==> src/rtl/peridot_csr_swi_flashid.sv <==
`timescale 1ns/1ps
// SPI-flash ID sequencer: sends preamble, command and dummy bytes, reads DATA_BYTES bytes, then reduces them into id_data.
// Latency: at least 3 cycles per byte (WAIT, WRITE, GAP); id_valid rises 2 cycles after the final ready poll.
// Backpressure: stalls in WAIT while peripheral ready is low; after TIMEOUT_CYCLES it aborts the run with id_error.

module peridot_csr_swi_flashid #(
    parameter logic [7:0] FLASH_COMMAND  = 8'h4b,
    parameter int         DUMMY_BYTES    = 4,
    parameter int         DATA_BYTES     = 16,
    parameter int         OUT_WIDTH      = 64,
    parameter int         FOLD_MODE      = 1,
    parameter int         AUTOSTART      = 1,
    parameter int         TIMEOUT_CYCLES = 65535
) (
    input  logic                 clock_sig,
    input  logic                 reset_sig,
    input  logic [31:0]          flash_readdata,
    output logic                 flash_write,
    output logic [31:0]          flash_writedata,
    input  logic                 start,
    output logic                 busy,
    output logic [OUT_WIDTH-1:0] id_data,
    output logic                 id_valid,
    output logic                 id_error
);

    // Transfer indices: 0 = CS-release preamble, 1 = command, then dummies, then data up to T_LAST.
    localparam int               LAST_XFER   = 1 + DUMMY_BYTES + DATA_BYTES;
    localparam logic [5:0]       T_LAST      = 6'(LAST_XFER);
    // The byte received during transfer t-1 is sampled before issuing t; the first data byte is t = 2+DUMMY.
    localparam logic [5:0]       T_FIRST_CAP = 6'(3 + DUMMY_BYTES);
    localparam int               CNT_W       = (TIMEOUT_CYCLES < 2) ? 1 : $clog2(TIMEOUT_CYCLES + 1);
    localparam logic [CNT_W-1:0] TMO_LIMIT   = CNT_W'(TIMEOUT_CYCLES);
    localparam bit               TMO_EN      = (TIMEOUT_CYCLES != 0);

    typedef enum logic [2:0] {
        S_IDLE  = 3'd0,
        S_WAIT  = 3'd1,
        S_WRITE = 3'd2,
        S_GAP   = 3'd3,
        S_DONE  = 3'd4
    } state_t;

    state_t               state_q, state_d;
    logic [5:0]           idx_q;
    logic [CNT_W-1:0]     cnt_q;
    logic [OUT_WIDTH-1:0] id_q, id_next;
    logic                 id_valid_q, id_error_q;
    logic                 wr_q;
    logic [31:0]          wd_q;
    logic                 auto_q;

    // Decoded actions for the datapath, produced by the next-state logic.
    logic                 launch, capture, issue, timeout, finish;

    logic                 ready;
    logic [7:0]           rx_byte;
    logic [7:0]           tx_byte;
    logic                 tx_cs;
    logic [31:0]          tx_word;
    logic                 unused_readdata;

    assign ready           = flash_readdata[9];
    assign rx_byte         = flash_readdata[7:0];
    assign unused_readdata = ^{flash_readdata[31:10], flash_readdata[8]};

    assign busy            = (state_q != S_IDLE);
    assign flash_write     = wr_q;
    assign flash_writedata = wd_q;
    assign id_data         = id_q;
    assign id_valid        = id_valid_q;
    assign id_error        = id_error_q;

    // Control word for the current transfer index; CS drops on the preamble and on the last data byte.
    always_comb begin
        tx_byte = (idx_q == 6'd1) ? FLASH_COMMAND : 8'h00;
        tx_cs   = (idx_q != 6'd0) && (idx_q < T_LAST);
        tx_word = {22'd0, 1'b1, tx_cs, tx_byte};
    end

    // Identifier reduction of one received byte: XOR-rotate fold or plain shift-in.
    always_comb begin
        if (FOLD_MODE != 0) begin
            id_next = {id_q[OUT_WIDTH-9:0], id_q[OUT_WIDTH-1:OUT_WIDTH-8] ^ rx_byte};
        end else begin
            id_next = {id_q[OUT_WIDTH-9:0], rx_byte};
        end
    end

    // State register.
    always_ff @(posedge clock_sig or posedge reset_sig) begin
        if (reset_sig) begin
            state_q <= S_IDLE;
        end else begin
            state_q <= state_d;
        end
    end

    // Next-state logic and per-cycle action decode.
    always_comb begin
        state_d = state_q;
        launch  = 1'b0;
        capture = 1'b0;
        issue   = 1'b0;
        timeout = 1'b0;
        finish  = 1'b0;
        case (state_q)
            S_IDLE: begin
                if (start || auto_q) begin
                    launch  = 1'b1;
                    state_d = S_WAIT;
                end
            end
            S_WAIT: begin
                if (ready) begin
                    capture = (idx_q >= T_FIRST_CAP);
                    if (idx_q <= T_LAST) begin
                        issue   = 1'b1;
                        state_d = S_WRITE;
                    end else begin
                        state_d = S_DONE;
                    end
                end else if (TMO_EN && (cnt_q == TMO_LIMIT)) begin
                    timeout = 1'b1;
                    state_d = S_IDLE;
                end
            end
            S_WRITE: state_d = S_GAP;
            S_GAP:   state_d = S_WAIT;
            S_DONE: begin
                finish  = 1'b1;
                state_d = S_IDLE;
            end
            default: state_d = S_IDLE;
        endcase
    end

    // One-shot autostart request, armed by reset and consumed on the first cycle after release.
    always_ff @(posedge clock_sig or posedge reset_sig) begin
        if (reset_sig) begin
            auto_q <= (AUTOSTART != 0);
        end else begin
            auto_q <= 1'b0;
        end
    end

    // Transfer index and per-byte ready timeout counter.
    always_ff @(posedge clock_sig or posedge reset_sig) begin
        if (reset_sig) begin
            idx_q <= 6'd0;
            cnt_q <= '0;
        end else if (launch) begin
            idx_q <= 6'd0;
            cnt_q <= '0;
        end else if (state_q == S_WRITE) begin
            idx_q <= idx_q + 6'd1;
            cnt_q <= '0;
        end else if (state_q == S_WAIT) begin
            cnt_q <= cnt_q + 1'b1;
        end
    end

    // Peripheral write strobe and held control word; the word keeps its last value between writes.
    always_ff @(posedge clock_sig or posedge reset_sig) begin
        if (reset_sig) begin
            wr_q <= 1'b0;
            wd_q <= 32'h0000_0200;
        end else begin
            wr_q <= issue;
            if (issue) begin
                wd_q <= tx_word;
            end
        end
    end

    // Identifier accumulator and status flags; cleared when a run is launched.
    always_ff @(posedge clock_sig or posedge reset_sig) begin
        if (reset_sig) begin
            id_q       <= '0;
            id_valid_q <= 1'b0;
            id_error_q <= 1'b0;
        end else if (launch) begin
            id_q       <= '0;
            id_valid_q <= 1'b0;
            id_error_q <= 1'b0;
        end else begin
            if (capture) begin
                id_q <= id_next;
            end
            if (timeout) begin
                id_error_q <= 1'b1;
            end
            if (finish) begin
                id_valid_q <= 1'b1;
            end
        end
    end

endmodule

==> config.mk <==
export PLATFORM = ihp-sg13g2
export DESIGN_NAME = peridot_csr_swi_flashid
export DESIGN_NICKNAME = d
export VERILOG_FILES = /design/src/rtl/peridot_csr_swi_flashid.sv
export SDC_FILE = /design/constraint.sdc
export NUM_CORES = 1
export LEC_CHECK = 0
export BUFFER_PORTS_ARGS = -buffer_cell sg13g2_buf_2
export CORE_UTILIZATION = 59
export CTS_BUF_LIST = sg13g2_buf_2 sg13g2_buf_4 sg13g2_buf_8
export DETAILED_ROUTE_END_ITERATION = 6
export HOLD_SLACK_MARGIN = 0.05
export PLACE_DENSITY_LB_ADDON = 0.08
export SYNTH_ARGS = -nofsm -noshare
export SYNTH_HDL_FRONTEND = slang
export SYNTH_SLANG_ARGS = --single-unit
==> constraint.sdc <==
create_clock -name clock_sig -period 4.55 [get_ports clock_sig]
set_input_delay 0.455 -clock clock_sig [delete_from_list [all_inputs] [get_ports clock_sig]]
set_output_delay 0.455 -clock clock_sig [all_outputs]
set_load 0.005 [all_outputs]
==> After elaboration in Yosys (flattened, before gate mapping) <==
Cells that the tools add are included.
{ "word_totals": {"ff_bits": 102, "out_inout_bits": 100} }
{ "op_classes": {"addsub": 2, "n_lt_le_gt_ge": 3, "eq_ne": 8, "n_mux": 28, "bitwise": 1, "n_reduce_logical": 11} }
{ "ops": {"columns": ["cell", "n"], "rows": [
  ["two-way mux 64 bit", 2],
  ["two-way mux 16 bit", 3],
  ["adder 16 x 1 -> 16 bit (second input constant)", 1],
  ["equality test 16 bit (second input constant)", 1],
  ["two-way mux 1 bit", 15],
  ["two-way mux 3 bit", 4],
  ["two-way mux 6 bit", 2],
  ["one-hot mux 3 bit (4 select lines)", 1],
  ["nonzero test 2 bit", 4],
  ["XOR 8 bit", 1],
  ["two-way mux 7 bit", 1],
  ["adder 6 x 1 -> 6 bit (second input constant)", 1],
  ["equality test 3 x 2 -> 1 bit (second input constant)", 2],
  ["equality test 6 x 1 -> 1 bit (second input constant)", 1],
  ["greater-or-equal comparator 6 x 3 -> 1 bit (second input constant)", 1],
  ["<= comparator 6 x 5 -> 1 bit (second input constant)", 1],
  ["less-than comparator 6 x 5 -> 1 bit (second input constant)", 1],
  ["nonzero test 3 bit", 2],
  ["nonzero test 6 bit", 1],
  ["equality test 3 x 1 -> 1 bit (second input constant)", 1],
  ["equality test 3 bit (second input constant)", 1],
  ["logical NOT 3 bit", 1],
  ["!= test 3 bit (second input constant)", 1],
  ["!= test 2 bit (second input constant)", 1],
  ["other kinds (3)", 3]
]} }

==> Longest topological paths before layout <==
Gate-level depths: netlist of the first run.
{ "logic_depth": {"ltp_word": 6, "mapped_depth": 8, "mapped_depth_nobuf": 4} }

==> Worst setup path before layout of the first run <==
OpenSTA, ideal clock, no wires.
{ "synth_path": {"path_type": "input to register", "from": "input port flash_readdata[9]", "to": "register id_q[43], in the netlist id_data[43]", "setup_time_ns": 0.126, "arrival_ns": 0.996, "required_time_ns": 4.424, "path_slack_ns": 3.428, "stages": 6, "path_buffers": 2, "path_cell_list": "inv_1 > nor4_2 > buf_2 > buf_2 > nand3_1 > a21oi_1"} }
{ "synth_via": {"elab_chain_len": 3} }
{ "synth_lines": {"columns": ["element", "line_no", "rtl"], "rows": [
  ["start, declared", "17", "input logic [31:0] flash_readdata,"],
  ["two-way mux 1 bit", "115", "if (ready) begin"],
  ["two-way mux 1 bit", "107", "case (state_q)"],
  ["nonzero test 2 bit (no line)", null, null],
  ["end signal, assigned", "188", "id_q <= id_next;"],
  ["end, declared", "47", "logic [OUT_WIDTH-1:0] id_q, id_next;"]
]} }
No other way between the ends.
A chain may end at the register's enable or synchronous reset.

==> Worst setup path after layout of the first run <==
{ "layout_path": {"from": "register state_q[2]", "to": "register id_q[2], in the netlist id_data[2]"} }
{ "layout_via": {"elab_chain_len": 3} }
{ "layout_lines": {"columns": ["element", "line_no", "rtl"], "rows": [
  ["start, declared", "44", "state_t state_q, state_d;"],
  ["start signal, assigned", "95", "state_q <= state_d;"],
  ["equality test 3 x 1 -> 1 bit or logical NOT 3 bit (tied branches)", "107", null],
  ["two-way mux 1 bit", "107", null],
  ["nonzero test 2 bit (no line) or two-way mux 64 bit (tied branches)", null, null]
]} }
Parallel ways exist; a longest one is shown, timed or not.

==> reports/metrics.cfg, run 1 <==
[run_status]
violations = max-fanout violations
status = finished, violations left

[logic_synthesis]
synth_compound_area_share_pct = 15.1
avgSynthCellArea_um2 = 17.2
ys.flop_type = dfrbpq_1
synth_comb_area_leader = simple AND/OR/NAND/NOR gates
ys_types = 32
ys_seq_elements = 95
synth_top_cell_area_share_pct = 53.9
synth_top_area_cell = dfrbpq_1
synth-xor-area-share_pct = 3.20
synth.area.top_cells = dfrbpq_1 54%, a21oi_1 7.8%, nand3_1 7.0%
muxShareOfSynthArea_pct = 1.26
ys_warn_count = 1
seq_area_frac_synth_pct = 53.9
syn_inst = 502
yosys.area_share.simple_pct = 16.3
synth_area_um2 = 8630

[clocking]
cts_max_level = 4
max-clock-path-buffers = 2
cts.sinks = 95
cts_buffers = 17
ctsHoldBuffers = 0
clock_latency_ns = 0.33
root_buffer = buf_4
path_clk_slew_ns = 0.04
cts_tree = done
cts_setup_buffers = 0
cts_resized = 0

[grt]
grt-ovfl-total = 0
grt_pass1_vias = 4116
grt_pass1_wl_um = 27000
grtUsageTotal_pct = 9.50
grt_antenna_before_repair = 0
grt_max_degree = 17

[worst_hold_path]
min-delay-start = id_error$_DFFE_PP0P_
hold_path_end = id_error$_DFFE_PP0P_
hold_depth = 2
hp-class = flip-flop to flip-flop

[place]
numPortBuffers = 84
dpl-instance-area_um2 = 9310
pre_cts_ws_ns = 2.35
dpl.hpwl_um = 12900
gp_congestion = 0.509

[critical_path]
rr_worst_depth = 6
path_max_fanout = 8
crit_arrival_ns = 2.09
path_class = flip-flop to flip-flop
r2r_end = id_data[2]$_DFFE_PP0P_
r2r_start = state_q[2]$_DFFE_PP0P_
rrSetupSlack_ns = 2.66
start_kind = flip-flop
cp.required_ns = 4.76
crit_path_end_kind = flip-flop

[sta]
fin_tns_setup_ns = 0
fin_ws_ns = 2.66
final-max-slew-violation-count = 0
rsz0062_at_grt = no
finalWorstPathRequiredPeriod_ns = 1.89
hold_violations = 0
tightest_slew_ns = 0.657
slew_headroom_pct = 73.8
period_share_pct = 41.4
max_freq_mhz = 530
drv_fanout = 1
setup_violations = 0
skew_ns = 0.00530

[routing]
vias_per_cell = 6.25
num_vias = 3935
ant_nets = 0
drtPass1Iterations = 4
drc = 0
wl_um = 16600
first_iter_violations = 262
wl_per_cell_um = 26.4

[layout]
area_growth_pct = 12.6
nNetsFinal = 666
fillers = 689
n_antenna_cell = 0
fin_area_um2 = 9710
drive_gt1_share_pct = 16.5

[floorplan]
taps = 0
die_h_um = 156
rows = 31
io_pins = 135
floorplan.initialDensity_pct = 61.1
die_w_um = 156
die_area_um2 = 24300
core_um2 = 14100

[pwr]
power_density_nw_per_um2 = 202
ir_drop_mv = 2.34
p_leak_uw = 0.324

[run]
cap_viol_max_count = 0

## cell type report
type / count / area [um^2] / area share, %
flip-flops and latches: 95 / 4650 / 47.9
multi-input cells: 317 / 3090 / 31.8
repair buffers: 154 / 1270 / 13.1
clock buffers: 17 / 392 / 4.04
tie cells: 28 / 203 / 2.09
inverters: 18 / 98.0 / 1.01
clock inverters: 1 / 5.44 / 0.0561
## critical path, cell delays in order, from the launching register on
cell and delay (ns):
dfrbpq_1 0.24, nor4_1 0.57, buf_1 0.28, buf_1 0.20
buf_1 0.20, buf_1 0.19, nor3_1 0.08
## placed cells by master (no fill, tap or decap)
| cell | instances |
|---|---|
| xnor2_1 | 5 |
| o21ai_1 | 65 |
| or4_1 | 1 |
| and2_1 | 4 |
| dfrbpq_1 | 95 |
| a21oi_1 | 74 |
| and3_1 | 2 |
| nand3_1 | 67 |
| nor2_2 | 1 |
| buf_1 | 70 |
| a21o_1 | 3 |
| nor2_1 | 20 |
| buf_4 | 1 |
| nor4_2 | 1 |
| or3_1 | 3 |
| buf_8 | 16 |
| nand3b_1 | 2 |
| nor3_2 | 1 |
| inv_1 | 19 |
| tielo | 26 |
| nor3_1 | 19 |
| nor4_1 | 4 |
| or2_1 | 4 |
| buf_2 | 84 |
| and4_1 | 2 |
| tiehi | 2 |
| mux2_1 | 6 |
| nor2b_1 | 2 |
| nand2_1 | 6 |
| xor2_1 | 14 |
| nand4_1 | 11 |
## kinds of logic (layout without fill, tap and decap cells)
logic type / Yosys count / in the layout
and+or+nand+nor: 150 / 150
xor gates and xnor gates: 19 / 19
DFF: 95 / 95
AOI/OAI and AO/OA: 142 / 142
muxes: 6 / 6
buffers and inverters: 88 / 190
other: 2 / 28
## stage by stage
step                      hold WS, ns  util, %  total power [uW]  cells
after global routing            0.336     68.8              2040    630
after detailed placement        0.286     66.0              1510    612
after global placement          0.288     66.0              1500    612
final                           0.302     68.8              1960    630
after CTS                       0.297     68.8              1970    630
after floorplan                 0.278        -              1480    528
## power breakdown
| part | internal (uW) | switching, uW |
|---|---|---|
| sequential | 1180 | 21.8 |
| clock | 265 | 196 |
| combinational | 86.6 | 211 |
## synth_stat cells, types with 6 or more instances
cell type	count
dfrbpq_1	95
a21oi_1	74
nand3_1	67
o21ai_1	65
buf_1	41
buf_2	20
nor2_1	20
nor3_1	19
inv_1	18
xor2_1	14
nand4_1	11
mux2_1	6
nand2_1	6
## how the worst max path moves through the flow
stage                            from                      to  slack (ns)  cells after the start
2_1_floorplan               reset_sig        auto_q$_DFF_PP1_        2.25                      1
3_3_place_gp                    start  id_data[7]$_DFFE_PP0P_        2.38                      8
3_5_place_dp                    start  id_data[2]$_DFFE_PP0P_        2.35                      8
4_1_cts        state_q[2]$_DFFE_PP0P_  id_data[6]$_DFFE_PP0P_        2.63                      6
5_1_grt        state_q[2]$_DFFE_PP0P_  id_data[6]$_DFFE_PP0P_        2.42                      6
6_report       state_q[2]$_DFFE_PP0P_  id_data[2]$_DFFE_PP0P_        2.66                      6
## metal layers
layer	wire, um	global-route usage [%]	up-vias
Metal4	348	0	0
Metal1	-	-	2046
Metal2	9320	25.7	1827
Metal5	0	0	-
Metal3	6950	13.7	62
## state kept, by name, summed over array words and instances, names as in the netlist
name and count:
flash_writedata 2, id_error 1, flash_write 1, idx_q 6, id_data 64, state_q 3, auto_q 1, id_valid 1
cnt_q 16
Note: power is estimated with default switching activity, not from simulation.
==> run 2: changes to the inputs <==
CORE_UTILIZATION = 55   (was 59)
clock period = 1.8 ns   (was 4.55 ns; I/O delays follow)
==> run 2 against run 1 <==
  * The flow still finishes with violations (max-fanout violations)
  * Highest routed layer is now Metal5
  * Final cell count is 2.2% higher
  * Via count is 3.1% higher
  * Clock power grew to 2.5 times the previous value
  * Fmax is 33% higher
  * Combinational power grew to 2.6 times the previous value
  * Non-clock buffer count is 14 higher
==> reports/metrics.cfg, run 2 (synthesized netlist as in run 1, its figures left out) <==
[run_status]
status = finished, violations left  ; unchanged
violations = max-fanout violations  ; unchanged

[sta]
setup_violations = 0  ; unchanged
tightest_slew_ns = 0.407  ; was 0.657 ns
drv_fanout = 1  ; unchanged
final-max-slew-violation-count = 0  ; unchanged
hold_violations = 0  ; unchanged
period_share_pct = 78.7  ; was 41.4%
finalWorstPathRequiredPeriod_ns = 1.42  ; was 1.89 ns
max_freq_mhz = 706  ; was 530 MHz
skew_ns = 0.00161  ; was 0.00530 ns
fin_tns_setup_ns = 0  ; unchanged
slew_headroom_pct = 83.8  ; was 73.8%
hold_ws_ns = 0.109  ; was 0.302 ns
rsz0062_at_grt = no  ; unchanged

[critical_path]
path_max_fanout = 8  ; unchanged
crit_arrival_ns = 1.62  ; was 2.09 ns
start_kind = flip-flop  ; unchanged
crit_path_end_kind = flip-flop  ; unchanged
cp.required_ns = 2.00  ; was 4.76 ns
path_class = flip-flop to flip-flop  ; unchanged

[floorplan]
die_w_um = 160  ; was 156 um
floorplan.initialDensity_pct = 57.2  ; was 61.1%
io_pins = 135  ; unchanged
taps = 0  ; unchanged
die_area_um2 = 25700  ; was 24300 um^2
rows = 32  ; was 31
core_um2 = 15100  ; was 14100 um^2
die_h_um = 160  ; was 156 um

[grt]
grt_max_degree = 17  ; unchanged
grt_antenna_before_repair = 0  ; unchanged
grt_pass1_wl_um = 26900  ; was 27000 um
grtUsageTotal_pct = 9.08  ; was 9.50%
grt-ovfl-total = 0  ; unchanged
grt_pass1_vias = 4044  ; was 4116

[layout]
area_growth_pct = 13.9  ; was 12.6%
layout_commonest_cell = dfrbpq_1  ; unchanged
drive_gt1_share_pct = 17.2  ; was 16.5%
fillers = 759  ; was 689
n_antenna_cell = 0  ; unchanged
final_cells = 644  ; was 630
largest_reg_flops = 64  ; unchanged
nNetsFinal = 680  ; was 666
final_cell_mix = 95 x dfrbpq_1, 90 x buf_2, 78 x buf_1  ; was 95 x dfrbpq_1, 84 x buf_2, 74 x a21oi_1
utilization_pct = 65.1  ; was 68.8%
fin_area_um2 = 9820  ; was 9710 um^2

[clocking]
cts.sinks = 95  ; unchanged
max-clock-path-buffers = 2  ; unchanged
cts_tree = done  ; unchanged
path_clk_slew_ns = 0.04  ; about the same
clock_latency_ns = 0.34  ; was 0.33 ns
root_buffer = buf_4  ; unchanged
cts_resized = 0  ; unchanged
cts_buffers = 17  ; unchanged
cts_max_level = 4  ; unchanged
cts_setup_buffers = 0  ; unchanged
ctsHoldBuffers = 0  ; unchanged

[routing]
vias_per_cell = 6.30  ; was 6.25
ant_nets = 0  ; unchanged
wl_um = 17300  ; was 16600 um
drc = 0  ; unchanged
num_vias = 4056  ; was 3935
first_iter_violations = 248  ; was 262
drtPass1Iterations = 5  ; was 4
wl_per_cell_um = 26.8  ; was 26.4 um

[place]
dp.cells = 626  ; was 612
dpl-instance-area_um2 = 9430  ; was 9310 um^2
dpl.hpwl_um = 13400  ; was 12900 um
gp_congestion = 0.539  ; was 0.509
numPortBuffers = 84  ; unchanged

[run]
cap_viol_max_count = 0  ; unchanged

[pwr]
power_density_nw_per_um2 = 508  ; was 202 nW/um^2
ir_drop_mv = 11.8  ; was 2.34 mV
p_leak_uw = 0.383  ; was 0.324 uW

[worst_hold_path]
hp-class = primary input to flip-flop  ; was flip-flop to flip-flop

run 2: final timing paths:
| path | end | depth (start not counted) | start | slack [ns] |
|---|---|---|---|---|
| setup / recovery | id_data[4]$_DFFE_PP0P_ | 5 | state_q[2]$_DFFE_PP0P_ | 0.38 |
| hold / removal | id_error$_DFFE_PP0P_ | 4 | flash_readdata[9] | 0.11 |
| setup reg to reg | id_data[4]$_DFFE_PP0P_ | 5 | state_q[2]$_DFFE_PP0P_ | 0.38 |
| hold reg to reg | id_error$_DFFE_PP0P_ | 2 | id_error$_DFFE_PP0P_ | 0.31 |
| max in group asynchronous | cnt_q[9]$_DFFE_PP0P_ | 4 | reset_sig | 1.18 |
| min in group asynchronous | id_data[4]$_DFFE_PP0P_ | 3 | reset_sig | 0.28 |
run 2: per-stage QoR:
step	total power [uW]	setup WS, ns
floorplan	3740	0.582
global placement	3810	0.445
detailed placement	3830	0.413
CTS	5000	0.391
global route	5180	0.289
finish	4990	0.384
run 2: where the power goes:
part	switching [uW]	total, uW	internal (uW)
logic	538	777	239
clock network	501	1170	672
registers	58.1	3040	2980
total	1100	4990	3890
run 2: routing by layer:
metal	vias to the layer above	wire, um	share of wire, %	global-route usage, %
Metal1	2073	-	-	-
Metal2	1861	9360	54	24.1
Metal3	120	7250	42	13.4
Metal4	2	644	3.7	0.176
Metal5	-	7	0.041	0
run 2: worst max-delay path: stages (launching register included):
cell,delay (ns)
dfrbpq_1,0.24
nor4_2,0.39
buf_1,0.25
buf_1,0.19
a21oi_1,0.09
nor3_1,0.11
run 2: cell type report:
type                    instances  area (um^2)  area share (%)
repair buffers                168         1380            14.1
tie cells                      28          203            2.07
multi-input cells             317         3090            31.4
clock buffers                  17          392            3.99
clock inverters                 1         5.44          0.0554
flip-flops and latches         95         4650            47.4
inverters                      18         99.8            1.02
==> run 3: changes to the inputs <==
ABC_AREA = 1   (was not set)
CORE_UTILIZATION = 49   (was 55)
clock period = 1.2 ns   (was 1.8 ns; I/O delays follow)
==> run 3 against run 2 <==
  * The flow still finishes with violations (max-fanout violations)
  * Sequential share of layout area rose by 0.16 points
  * Synthesized area fell by 3.5%
  * Hold slack got worse by 0.053 ns
  * Clock skew rose by 0.00096 ns
  * Fmax rose by 22%
  * Non-clock buffer count fell by 7
  * Clock-buffer cell count did not move
  * Combinational power rose by 66%
  * Critical endpoint is now id_data[3]$_DFFE_PP0P_
==> reports/metrics.cfg, run 3 <==
[worst_hold_path]
hold_depth = 4  ; unchanged
hp-class = primary input to flip-flop  ; unchanged

[clocking]
cts_buffers = 17  ; unchanged
path_clk_slew_ns = 0.04  ; about the same
cts.sinks = 95  ; unchanged
cts_max_level = 4  ; unchanged
max-clock-path-buffers = 2  ; unchanged
root_buffer = buf_4  ; unchanged
cts_tree = done  ; unchanged
clock_latency_ns = 0.34  ; about the same

[sta]
rsz0062_at_grt = yes  ; was no
fin_ws_ns = 0.0409  ; was 0.384 ns
period_share_pct = 96.6  ; was 78.7%
slew_headroom_pct = 88.3  ; was 83.8%
tightest_slew_ns = 0.294  ; was 0.407 ns
final-max-slew-violation-count = 0  ; unchanged
hold_violations = 0  ; unchanged
finalWorstPathRequiredPeriod_ns = 1.16  ; was 1.42 ns
hold_ws_ns = 0.0559  ; was 0.109 ns
skew_ns = 0.00257  ; was 0.00161 ns
max_freq_mhz = 863  ; was 706 MHz
setup_violations = 0  ; unchanged
drv_fanout = 1  ; unchanged

[floorplan]
die_w_um = 165  ; was 160 um
die_h_um = 165  ; was 160 um
die_area_um2 = 27300  ; was 25700 um^2
rows = 34  ; was 32
core_um2 = 16700  ; was 15100 um^2
floorplan.initialDensity_pct = 49.8  ; was 57.2%
io_pins = 135  ; unchanged
taps = 0  ; unchanged

[critical_path]
crit_arrival_ns = 1.37  ; was 1.62 ns
crit_path_end_kind = flip-flop  ; unchanged
path_max_fanout = 8  ; unchanged
rr_worst_depth = 10  ; was 5
cp.required_ns = 1.41  ; was 2.00 ns
rrSetupSlack_ns = 0.04  ; was 0.38 ns
path_class = flip-flop to flip-flop  ; unchanged
start_kind = flip-flop  ; unchanged

[logic_synthesis]
seq_area_frac_synth_pct = 55.9  ; was 53.9%
synth_area_um2 = 8320  ; was 8630 um^2
synth_comb_area_leader = simple AND/OR/NAND/NOR gates  ; unchanged
synth-xor-area-share_pct = 1.39  ; was 3.20%
synthTopCellsByCount = 95 x dfrbpq_1, 86 x inv_1, 77 x nand3_1  ; was 95 x dfrbpq_1, 74 x a21oi_1, 67 x nand3_1
synth_compound_area_share_pct = 9.15  ; was 15.1%
ys.flop_type = dfrbpq_1  ; unchanged
ys_seq_elements = 95  ; unchanged
muxShareOfSynthArea_pct = 0  ; was 1.26%
yosysMostFrequentCell = dfrbpq_1  ; unchanged
synth.area.top_cells = dfrbpq_1 56%, nand3_1 8.4%, o21ai_1 8.0%  ; was dfrbpq_1 54%, a21oi_1 7.8%, nand3_1 7.0%
synth_top_cell_area_share_pct = 55.9  ; was 53.9%
syn_inst = 500  ; was 502
ys_types = 28  ; was 32
yosys.area_share.simple_pct = 17.9  ; was 16.3%
avgSynthCellArea_um2 = 16.6  ; was 17.2 um^2
ys_warn_count = 1  ; unchanged
synth_top_area_cell = dfrbpq_1  ; unchanged

[place]
dp.cells = 618  ; was 626
pre_cts_ws_ns = 0.0171  ; was 0.413 ns
numPortBuffers = 84  ; unchanged
gp_congestion = 0.527  ; was 0.539
dpl.hpwl_um = 11900  ; was 13400 um

[layout]
n_antenna_cell = 0  ; unchanged
nNetsFinal = 691  ; was 680
drive_gt1_share_pct = 23.5  ; was 17.2%
area_growth_pct = 17.7  ; was 13.9%
largest_reg_flops = 64  ; unchanged
multiInputGateArea_um2 = 2380  ; was 3090 um^2
utilization_pct = 58.6  ; was 65.1%
final_cell_mix = 101 x buf_2, 93 x dfrbpq_1, 85 x inv_1  ; was 95 x dfrbpq_1, 90 x buf_2, 78 x buf_1
final_cells = 655  ; was 644
fillers = 916  ; was 759
layout_commonest_cell = buf_2  ; was dfrbpq_1
regArea_um2 = 4660  ; was 4650 um^2

[routing]
vias_per_cell = 5.29  ; was 6.30
drc = 0  ; unchanged
num_vias = 3467  ; was 4056
wl_per_cell_um = 23.4  ; was 26.8 um
first_iter_violations = 147  ; was 248
drtPass1Iterations = 4  ; was 5
wl_um = 15300  ; was 17300 um
ant_nets = 0  ; unchanged

[run]
cap_viol_max_count = 0  ; unchanged

[grt]
grt_max_degree = 17  ; unchanged
grt_antenna_before_repair = 0  ; unchanged
grt-ovfl-total = 0  ; unchanged
grtUsageTotal_pct = 7.79  ; was 9.08%
grt_pass1_vias = 3669  ; was 4044
grt_pass1_wl_um = 23900  ; was 26900 um

[pwr]
ir_drop_mv = 18.5  ; was 11.8 mV
finalPower_uw = 7640  ; was 4990 uW
power_density_nw_per_um2 = 780  ; was 508 nW/um^2
p_leak_uw = 0.489  ; was 0.383 uW

[run_status]
violations = max-fanout violations  ; unchanged
status = finished, violations left  ; unchanged

[run 3: changes by cell type after synthesis, moves of 6 or more]
cell | previous run | this run
buf_8 | 1 | 9
nand4_1 | 11 | 1
nand2_1 | 6 | 26
inv_1 | 18 | 86
nor2b_1 | 2 | 12
buf_2 | 20 | 0
buf_1 | 41 | 30
nand3_1 | 67 | 77
xor2_1 | 14 | 8
a21oi_1 | 74 | 11
o21ai_1 | 65 | 73
mux2_1 | 6 | 0
[run 3: where the power goes]
part | switching (uW) | internal, uW | total, uW
Clock | 749 | 1010 | 1760
Combinational | 763 | 528 | 1290
Sequential | 81.6 | 4510 | 4590
Total | 1590 | 6050 | 7640
[run 3: kinds of logic after synthesis]
group | after synthesis
AND/OR/NAND/NOR | 170
buffers and inverters | 141
flip-flops | 95
AO/OA/AOI/OAI | 84
XOR/XNOR | 8
other | 2
[run 3: metrics by stage]
stage / instance area, um^2 / TNS (ns)
floorplan: 8510 / 0
global placement: 9070 / 0
detailed placement: 9070 / 0
CTS: 9580 / 0
global route: 9800 / -0.299
finish: 9800 / 0
[run 3: worst max-delay path, stage by stage, from the launching register on]
cell      delay (ns)
dfrbpq_2        0.20
inv_4           0.03
nor3_2          0.17
inv_4           0.05
nor2b_2         0.06
nand2_2         0.11
inv_4           0.08
buf_8           0.09
buf_4           0.10
nand3_1         0.09
o21ai_1         0.06
[run 3: final timing paths]
kind,to,from
worst max register to register,id_data[3]$_DFFE_PP0P_,state_q[0]$_DFFE_PP0P_
min in group asynchronous,id_data[59]$_DFFE_PP0P_,reset_sig
max in group asynchronous,idx_q[2]$_DFFE_PP0P_,reset_sig
worst min register to register,id_error$_DFFE_PP0P_,id_error$_DFFE_PP0P_
worst max-delay path,id_data[3]$_DFFE_PP0P_,state_q[0]$_DFFE_PP0P_
worst min-delay path,id_data[2]$_DFFE_PP0P_,flash_readdata[2]
[run 3: layer usage]
| layer | up-vias | track usage, % | wire [um] | part of all wire [%] |
|---|---|---|---|---|
| Metal1 | 1937 | - | - | - |
| Metal5 | - | 0 | 0 | 0 |
| Metal3 | 40 | 11.1 | 6080 | 40 |
| Metal4 | 0 | 0.169 | 333 | 2.2 |
| Metal2 | 1490 | 21.0 | 8930 | 58 |
[run 3: final cells by class]
cell class	count	area share, %
inverters	91	5.33
repair buffers	161	16.7
multi-input cells	262	24.3
clock buffers	17	4.00
tie cells	28	2.07
flip-flops and latches	95	47.5
clock inverters	1	0.0555
[run 3: what timing repair did]
action,in CTS,in global routing
setup endpoints to repair,0,74
hold buffers,7,1
hold endpoints to repair,8,1
gates resized for setup,0,34
setup buffers,0,12
